===== src/rtl/seq_gen_pkg.sv =====
// Shared definitions for the serial pattern generator: FSM encoding and default sizes.
package seq_gen_pkg;

    localparam int DEF_WIDTH = 32;
    localparam int DEF_LW    = 6;

    typedef enum logic [1:0] {
        ST_IDLE  = 2'd0,
        ST_SHIFT = 2'd1,
        ST_DONE  = 2'd2
    } seq_state_t;

endpackage


===== src/rtl/seq_gen_if.sv =====
// Pattern request / serial output bundle between a pattern source and seq_gen.
interface seq_gen_if
    import seq_gen_pkg::*;
#(
    parameter int WIDTH = DEF_WIDTH,
    parameter int LW    = DEF_LW
);
    logic             load;
    logic [WIDTH-1:0] data;
    logic [LW-1:0]    len;
    logic             repeat_en;
    logic             dout;
    logic             dout_vld;
    logic             busy;
    logic             done;

    modport master (
        output load, data, len, repeat_en,
        input  dout, dout_vld, busy, done
    );

    modport slave (
        input  load, data, len, repeat_en,
        output dout, dout_vld, busy, done
    );
endinterface


===== src/rtl/seq_gen_shreg.sv =====
// WIDTH-bit parallel-load, shift-left register; msb is the serial output bit.
module seq_gen_shreg
    import seq_gen_pkg::*;
#(
    parameter int WIDTH = DEF_WIDTH
) (
    input  logic             clk,
    input  logic             rst,
    input  logic             ld,
    input  logic             sh,
    input  logic [WIDTH-1:0] d,
    output logic             msb
);

    logic [WIDTH-1:0] r_q;

    always_ff @(posedge clk) begin
        if (rst) begin
            r_q <= '0;
        end else if (ld) begin
            r_q <= d;
        end else if (sh) begin
            r_q <= {r_q[WIDTH-2:0], 1'b0};
        end
    end

    assign msb = r_q[WIDTH-1];

endmodule


===== src/rtl/seq_gen.sv =====
// Serial pattern generator: sends the top len bits of a captured word MSB first,
// optionally repeating back-to-back, with a one-cycle done pulse at the end.
module seq_gen
    import seq_gen_pkg::*;
#(
    parameter int WIDTH = DEF_WIDTH,
    parameter int LW    = DEF_LW
) (
    input  logic     clk,
    input  logic     rst,
    seq_gen_if.slave bus
);

    seq_state_t       r_state;
    seq_state_t       w_nxt;
    logic [LW-1:0]    r_cnt;
    logic [LW-1:0]    w_cnt_nxt;
    logic [WIDTH-1:0] r_word;
    logic [LW-1:0]    r_len;
    logic             r_vld;
    logic             r_busy;
    logic             r_done;

    logic             w_accept;
    logic [LW-1:0]    w_eff_len;
    logic             w_ld;
    logic             w_sh;
    logic [WIDTH-1:0] w_d;
    logic             w_cap;
    logic             w_msb;

    assign w_eff_len = (bus.len > LW'(WIDTH)) ? LW'(WIDTH) : bus.len;
    assign w_accept  = bus.load && (bus.len != '0) &&
                       ((r_state == ST_IDLE) || (r_state == ST_DONE));

    always_comb begin
        w_nxt     = r_state;
        w_cnt_nxt = r_cnt;
        w_ld      = 1'b0;
        w_sh      = 1'b0;
        w_d       = '0;
        w_cap     = 1'b0;
        case (r_state)
            ST_IDLE, ST_DONE: begin
                w_nxt = ST_IDLE;
                if (w_accept) begin
                    w_nxt     = ST_SHIFT;
                    w_ld      = 1'b1;
                    w_d       = bus.data;
                    w_cnt_nxt = w_eff_len;
                    w_cap     = 1'b1;
                end
            end
            ST_SHIFT: begin
                if (r_cnt <= LW'(1)) begin
                    // Last bit on the wire: reload the word or clear the register so dout drops to 0.
                    w_ld = 1'b1;
                    if (bus.repeat_en) begin
                        w_d       = r_word;
                        w_cnt_nxt = r_len;
                    end else begin
                        w_nxt     = ST_DONE;
                        w_cnt_nxt = '0;
                    end
                end else begin
                    w_sh      = 1'b1;
                    w_cnt_nxt = r_cnt - LW'(1);
                end
            end
            default: begin
                w_nxt     = ST_IDLE;
                w_cnt_nxt = '0;
            end
        endcase
    end

    always_ff @(posedge clk) begin
        if (rst) begin
            r_state <= ST_IDLE;
            r_cnt   <= '0;
            r_word  <= '0;
            r_len   <= '0;
            r_vld   <= 1'b0;
            r_busy  <= 1'b0;
            r_done  <= 1'b0;
        end else begin
            r_state <= w_nxt;
            r_cnt   <= w_cnt_nxt;
            r_vld   <= (w_nxt == ST_SHIFT);
            r_busy  <= (w_nxt == ST_SHIFT);
            r_done  <= (w_nxt == ST_DONE);
            if (w_cap) begin
                r_word <= bus.data;
                r_len  <= w_eff_len;
            end
        end
    end

    seq_gen_shreg #(.WIDTH(WIDTH)) u_shreg (
        .clk (clk),
        .rst (rst),
        .ld  (w_ld),
        .sh  (w_sh),
        .d   (w_d),
        .msb (w_msb)
    );

    assign bus.dout     = w_msb;
    assign bus.dout_vld = r_vld;
    assign bus.busy     = r_busy;
    assign bus.done     = r_done;

endmodule


===== src/flat_wrapper.sv =====
// flat-port wrapper written by rule: the top's interface ports become plain ports
module seq_gen_flat import seq_gen_pkg::*;
#(
    parameter int WIDTH = DEF_WIDTH,
    parameter int LW    = DEF_LW
)
  (clk, rst, bus_load, bus_data, bus_len, bus_repeat_en, bus_dout, bus_dout_vld, bus_busy, bus_done);
  seq_gen_if #(.WIDTH(WIDTH), .LW(LW)) bus_i ();
  input  logic clk;
  input  logic rst;
  input wire logic [$bits(bus_i.load)-1:0] bus_load;
  input wire logic [$bits(bus_i.data)-1:0] bus_data;
  input wire logic [$bits(bus_i.len)-1:0] bus_len;
  input wire logic [$bits(bus_i.repeat_en)-1:0] bus_repeat_en;
  output wire logic [$bits(bus_i.dout)-1:0] bus_dout;
  output wire logic [$bits(bus_i.dout_vld)-1:0] bus_dout_vld;
  output wire logic [$bits(bus_i.busy)-1:0] bus_busy;
  output wire logic [$bits(bus_i.done)-1:0] bus_done;
  assign bus_i.load = bus_load;
  assign bus_i.data = bus_data;
  assign bus_i.len = bus_len;
  assign bus_i.repeat_en = bus_repeat_en;
  assign bus_dout = bus_i.dout;
  assign bus_dout_vld = bus_i.dout_vld;
  assign bus_busy = bus_i.busy;
  assign bus_done = bus_i.done;
  seq_gen #(.WIDTH(WIDTH), .LW(LW)) u_core (.clk(clk), .rst(rst), .bus(bus_i));
endmodule

===== config.mk =====
export PLATFORM = ihp-sg13g2
export DESIGN_NAME = seq_gen_flat
export DESIGN_NICKNAME = d
export VERILOG_FILES = /design/src/rtl/seq_gen_pkg.sv /design/src/rtl/seq_gen_if.sv /design/src/rtl/seq_gen_shreg.sv /design/src/rtl/seq_gen.sv /design/src/flat_wrapper.sv
export SDC_FILE = /design/constraint.sdc
export NUM_CORES = 1
export LEC_CHECK = 0
export BUFFER_PORTS_ARGS = -buffer_cell sg13g2_buf_4
export CORE_MARGIN = 20
export CORE_UTILIZATION = 44
export DETAILED_ROUTE_END_ITERATION = 8
export SYNTH_ARGS = -nofsm -noshare
export SYNTH_HDL_FRONTEND = slang
export SYNTH_HIERARCHICAL = 1
export SYNTH_SLANG_ARGS = --single-unit

===== constraint.sdc =====
create_clock -name clk -period 1.5 [get_ports clk]
set_input_delay 0.3 -clock clk [delete_from_list [all_inputs] [get_ports clk]]
set_output_delay 0.3 -clock clk [all_outputs]
set_load 0.02 [all_outputs]

==> results of run 1 <==
-- power groups by stage --
stage	registers [mW]	logic, mW	clock network, mW
2_1_floorplan	3.11	0.544	0
3_3_place_gp	3.12	0.762	0
3_5_place_dp	3.13	0.775	0
4_1_cts	3.10	0.780	1.39
5_1_grt	3.11	0.869	1.47
6_report	3.10	0.785	1.35
-- per-stage QoR --
stage	setup WS (ps)	instances
detailed placement	12.2	650
finish	114	669
CTS	65.2	669
floorplan	211	569
global route	5.54	669
global placement	56.2	649
-- critical path: cells and delay by family, from the launching register on --
family / cells / cell delay, ps
AOI/OAI and AO/OA: 2 / 250
buffers and inverters: 2 / 300
DFF: 1 / 240
muxes: 1 / 160
and+or+nand+nor: 2 / 320
-- logic make-up (layout without fill, tap and decap cells) --
kind of cell	Yosys count	in the layout	share of synthesized area [%]
flops	78	78	48.8
xor+xnor	1	1	0.185
compound gates	133	133	16.6
simple gates	175	175	18.1
other cells	2	78	0.185
buf+inv	73	173	8.94
mux	31	31	7.23
-- registers in the layout, indices dropped and copies added, names as in the netlist --
signal / cells
u_core/r_len: 6
u_core/bus.busy: 1
u_core/r_word: 32
u_core/u_shreg/r_q: 32
u_core/r_cnt: 6
u_core/r_state: 1
-- synth_stat cells (4+ instances only) --
cell type   n
buf_1      10
nand2_1    77
a22oi_1    36
nor3_1      5
buf_2      14
mux2_1     29
dfrbpq_1   78
nor2b_1     4
buf_16      4
o21ai_1    46
nor2_1     41
buf_4       8
nand2b_1   32
nand3b_1    5
a21oi_1    45
inv_1      36
-- cell type report --
cell class              instances  area, um2
clock buffers                  17        392
clock inverters                 2       10.9
fillers                       957       7400
inverters                      37        203
multi-input cells             340       3310
flip-flops and latches         78       3820
tie cells                      78        566
repair buffers                117       1390
-- per-layer routing --
metal | vias to the layer above | share of wire [%] | GRT usage (%)
Metal5 | - | 0.14 | 0
Metal1 | 1994 | - | -
Metal2 | 1539 | 53 | 15.6
Metal3 | 48 | 45 | 10.5
Metal4 | 3 | 1.3 | 0
-- worst paths after layout --
path,slack [ps],depth (start not counted),from,endpoint
worst min register to register,290,2,u_core/r_len[4]$_SDFFE_PP0P_,u_core/r_len[4]$_SDFFE_PP0P_
worst max-delay path,110,7,u_core/r_cnt[1]$_SDFFE_PP0P_,u_core/u_shreg/r_q[29]$_SDFFE_PP0P_
worst min-delay path,120,2,rst,u_core/u_shreg/r_q[31]$_SDFFE_PP0P_
worst max register to register,110,7,u_core/r_cnt[1]$_SDFFE_PP0P_,u_core/u_shreg/r_q[29]$_SDFFE_PP0P_
-- layout by cell type (no fill, tap or decap), drive strengths merged --
cell    Yosys  layout
buf        36     134
nand2      77      77
nand4       1       1
and2        3       3
a22oi      36      36
inv        37      39
mux2       31      31
or4         1       1
xnor2       1       1
nor2       41      41
and4        1       1
a21o        2       2
dfrbpq     78      78
a221oi      2       2
o21ai      46      46
nor2b       6       6
a21oi      47      47
nor3        5       5
nand3b      5       5
nor4        3       3
tiehi       2      78
nand2b     32      32
==> run summary, run 1 <==
status -> finished with violations
violated checks -> fanout limit
Hold Fails Final Rpt -> 0
die area -> 0.0301 mm2
post-route ant nets -> 0
largest net degree at the start of global routing -> 17
CTS tree -> built
hold slack -> 119 ps
setup TNS -> 0 ps
final instance area -> 0.00969 mm2
Util after Layout -> 56.7%
Metal3 wire len -> 6260 um
setup repair after global routing missed its margin -> no
vias per cell -> 5.36
Top FF cell, synth -> dfrbpq_1
Max Clk Rate -> 722 MHz
Reg clk slew, reported paths -> 30 ps
Chip Height -> 173 um
Slew Viols, Final -> 0
Sequential Power Share -> 59.3%
Clk Latency, worst-skew pair -> 330 ps
first-pass GRT wire length -> 22,600 um
power share of the clock group -> 25.8%
DPL Wire Length -> 10,900 um
crit-path most repeated cell -> o21ai_1
post-synthesis sequential element count -> 78
Internal Dissipation -> 4.24 mW
Ys Warns -> 5
Row Count -> 34
Post-Synthesis Cells -> 493
CTS buffer count -> 17
skew final -> 4.57 ps
max-fanout violation count -> 1
Final Power -> 5.23 mW
initial antenna violation count -> 0
number of global-route vias before repair -> 3,794
drt first pass iters -> 4
Metal4 WL -> 175 um
Clock Path Buffers -> 2
post-synthesis area per instance -> 15.9 um2
# IOs -> 46
Critical Path AT -> 1610 ps
drt first-iter violations -> 199
Max Cap Viol -> 0
nets@finish -> 711
post-layout minimum cycle time -> 1390 ps
register area share after synthesis -> 48.8%
Switch Pwr -> 994 uW
slew at the pin with the worst max-slew slack -> 200 ps
Logic pwr share -> 15.0%
Period Utilization, post-route -> 92.4%
switching fraction of total power -> 19.0%
critical path class -> register to register
global placer's final weighted congestion -> 0.511
DRC -> 0
synth unique cells -> 29
crit-path max FO -> 8
CP peak stage delay -> 280 ps
Core Area -> 0.0171 mm2
# Taps -> 0
Yosys top cell by area -> dfrbpq_1
share of layout cells above drive strength 1 -> 14.2%
worst-path cell chain -> or4_1, o21ai_1, inv_2, buf_2, mux2_2, o21ai_1, nor2_1
WL/cell -> 20.7 um
Pwr Density -> 540 mW/mm2
IO Port Bufs -> 45
Diodes inserted -> 0
Slowest cell on crit path -> or4_1
Hold WC Path Type -> input port to register
Die X-Extent -> 173 um
DRT Metal2 WL -> 7390 um
Setup Buffers After CTS -> 0
critical path startpoint category -> register
H-Tree Depth -> 4
GRT Util Overall -> 6.39%
initial core utilization -> 45.8%
Netlist Area Pre-Place -> 0.00783 mm2
Routed WL -> 13,800 um
maximum VDD drop -> 8.74 mV
Clock Root Buffer -> buf_4
Lkg Pwr -> 514 nW
total gr overflow -> 0
Max-slew headroom -> 92.0%
vias -> 3,584
Synth top area share -> 48.8%
ranking of synthesized cells by area -> dfrbpq_1 49%, nand2_1 7.1%, mux2_1 6.7%
area grow syn2layout -> 23.7%
placed cell area -> 0.00927 mm2
final setup fails -> 0
Critical Path End Type -> register
CTS Hold Bufs -> 0
clock sinks -> 78
WP data required -> 1720 ps
PostCTS Resize Cnt -> 0
No activity file was read; power rests on OpenSTA's default activity.
==> inputs of run 2 (changes only) <==
==> constraint.sdc (replaced) <==
create_clock -name clk -period 1.7 [get_ports clk]
set_input_delay 0.34 -clock clk [delete_from_list [all_inputs] [get_ports clk]]
set_output_delay 0.34 -clock clk [all_outputs]
set_load 0.02 [all_outputs]
==> run 2 against run 1 <==
Against the previous run:
- power shrank 13%
- non-clock buffer count shrank 12
- the run still ends with fanout limit unresolved
- final cell count shrank 1.8%
- largest power group unchanged
- register-to-register slack gained 50 ps
==> run summary, run 2 (synthesis results as in run 1) <==
status -> finished with violations
violated checks -> fanout limit
total gr overflow -> 0 (unchanged)
Critical Path AT -> 1750 ps (+140 ps)
Routed WL -> 13,400 um (-3.0%)
setup repair after global routing missed its margin -> no
initial core utilization -> 45.8% (unchanged)
DRC -> 0 (unchanged)
IO Port Bufs -> 45 (unchanged)
worst hold path stage count -> 3 (+1)
Setup Buffers After CTS -> 0 (unchanged)
first-pass GRT wire length -> 22,400 um (-0.83%)
placed cell area -> 0.00908 mm2 (-2.1%)
most frequent cells in the layout -> 78 x dfrbpq_1, 78 x tiehi, 77 x nand2_1
Sequential Power Share -> 59.9% (+0.6 points)
Reg area -> 0.00382 mm2 (unchanged)
Reg clk slew, reported paths -> 30 ps (about the same)
WL/cell -> 20.4 um (-1.2%)
clock sinks -> 78 (unchanged)
Chip Height -> 173 um (unchanged)
power share of the clock group -> 26.0% (+0.2 points)
slew at the pin with the worst max-slew slack -> 231 ps (+31.8 ps)
Clock Path Buffers -> 2 (unchanged)
post-route ant nets -> 0 (unchanged)
Util after Layout -> 55.5% (-1.2 points)
switching fraction of total power -> 18.9% (-0.13 points)
multi-input logic area -> 0.00330 mm2 (-0.33%)
crit-path max FO -> 8 (unchanged)
max-fanout violation count -> 1 (unchanged)
GRT Util Overall -> 6.28% (-0.11 points)
Logic pwr share -> 14.1% (-0.9 points)
setup TNS -> 0 ps (unchanged)
Metal3 wire len -> 6200 um (-1.0%)
Slew Viols, Final -> 0 (unchanged)
Diodes inserted -> 0 (unchanged)
Post-Layout Cell Count -> 657 (-1.8%)
Lkg Pwr -> 520 nW (+0.98%)
drt first-iter violations -> 204 (+2.5%)
share of layout cells above drive strength 1 -> 12.6% (-1.6 points)
Hold WC Path Type -> input port to register
drt first pass iters -> 4 (unchanged)
CTS Hold Bufs -> 0 (unchanged)
Clk Latency, worst-skew pair -> 330 ps (about the same)
die area -> 0.0301 mm2 (unchanged)
WP data required -> 1910 ps (+190 ps)
pre-CTS setup slack -> 159 ps (+147 ps)
Max-slew headroom -> 90.8% (-1.3 points)
skew final -> 5.25 ps (+0.674 ps)
Period Utilization, post-route -> 90.5% (-1.9 points)
Max Clk Rate -> 650 MHz (-9.9%)
hold slack -> 182 ps (+63.6 ps)
Core Area -> 0.0171 mm2 (unchanged)
number of global-route vias before repair -> 3,836 (+1.1%)
PostCTS Resize Cnt -> 0 (unchanged)
H-Tree Depth -> 4 (unchanged)
Max Cap Viol -> 0 (unchanged)
area grow syn2layout -> 21.0%
vias per cell -> 5.44 (+1.5%)
DPL Wire Length -> 10,600 um (-2.6%)
initial antenna violation count -> 0 (unchanged)
final instance area -> 0.00948 mm2 (-2.2%)
DP Cell Count -> 638 (-1.8%)
largest net degree at the start of global routing -> 17 (unchanged)
Row Count -> 34 (unchanged)
# Taps -> 0 (unchanged)
fillers -> 990 (+3.4%)
CTS tree -> built
global placer's final weighted congestion -> 0.513 (+0.41%)
worst reg-to-reg path cell count -> 7 (unchanged)
post-layout minimum cycle time -> 1540 ps (+153 ps)
DRT Metal2 WL -> 7100 um (-3.9%)
Switch Pwr -> 862 uW (-13%)
Pwr Density -> 482 mW/mm2 (-11%)
Hold Fails Final Rpt -> 0 (unchanged)
critical path startpoint category -> register
vias -> 3,572 (-0.33%)
Internal Dissipation -> 3.71 mW (-13%)
Final Power -> 4.57 mW (-13%)
Die X-Extent -> 173 um (unchanged)
# IOs -> 46 (unchanged)
maximum VDD drop -> 3.72 mV (-57%)
final setup fails -> 0 (unchanged)
nets@finish -> 699 (-1.7%)
critical path class -> register to register
Regs by FF count -> u_core/r_word: 32 flops, u_core/u_shreg/r_q: 32 flops
Clock Root Buffer -> buf_4
Final WS setup -> 161 ps (+46.9 ps)
CTS buffer count -> 17 (unchanged)
Critical Path End Type -> register
Metal4 WL -> 130 um (-26%)
-- run 2: cell types whose count changed in the layout (fill, tap and decap cells not counted) --
cell	delta
buf_1	-1
buf_2	-6
buf_4	+2
buf_8	-7
nor4_1	+1
nor4_2	-1
-- run 2: area by class of cell --
class                      count  area share, %
sequential                    78           40.3
multi-input combinational    340           34.8
timing repair buffer         105           12.5
tie                           78           5.97
clock buffer                  17           4.13
inverter                      37           2.14
clock inverter                 2          0.115
-- run 2: critical path: stages (launching register included) --
cell and delay (ps):
dfrbpq_1 240, or4_1 270, o21ai_1 230, inv_2 150
buf_1 210, mux2_2 190, o21ai_1 90, nor2_1 40
-- run 2: power by group through the flow --
stage | logic (mW) | clock network, mW | registers (mW)
4_1_cts | 0.644 | 1.22 | 2.74
5_1_grt | 0.720 | 1.29 | 2.75
2_1_floorplan | 0.480 | 0 | 2.75
3_5_place_dp | 0.639 | 0 | 2.76
3_3_place_gp | 0.634 | 0 | 2.76
6_report | 0.643 | 1.19 | 2.74
-- run 2: metal layers --
metal,GRT usage [%],part of all wire (%)
Metal5,0,0
Metal4,0,0.97
Metal3,10.5,46
Metal2,15.1,53
-- run 2: path summary, 6_finish.rpt --
check / startpoint / end / slack (ps)
setup reg to reg: u_core/r_cnt[1]$_SDFFE_PP0P_ / u_core/u_shreg/r_q[29]$_SDFFE_PP0P_ / 160
hold / removal: bus_data[4] / u_core/r_word[4]$_SDFFE_PP0P_ / 180
hold reg to reg: u_core/r_len[1]$_SDFFE_PP0P_ / u_core/r_len[1]$_SDFFE_PP0P_ / 290
setup / recovery: u_core/r_cnt[1]$_SDFFE_PP0P_ / u_core/u_shreg/r_q[29]$_SDFFE_PP0P_ / 160
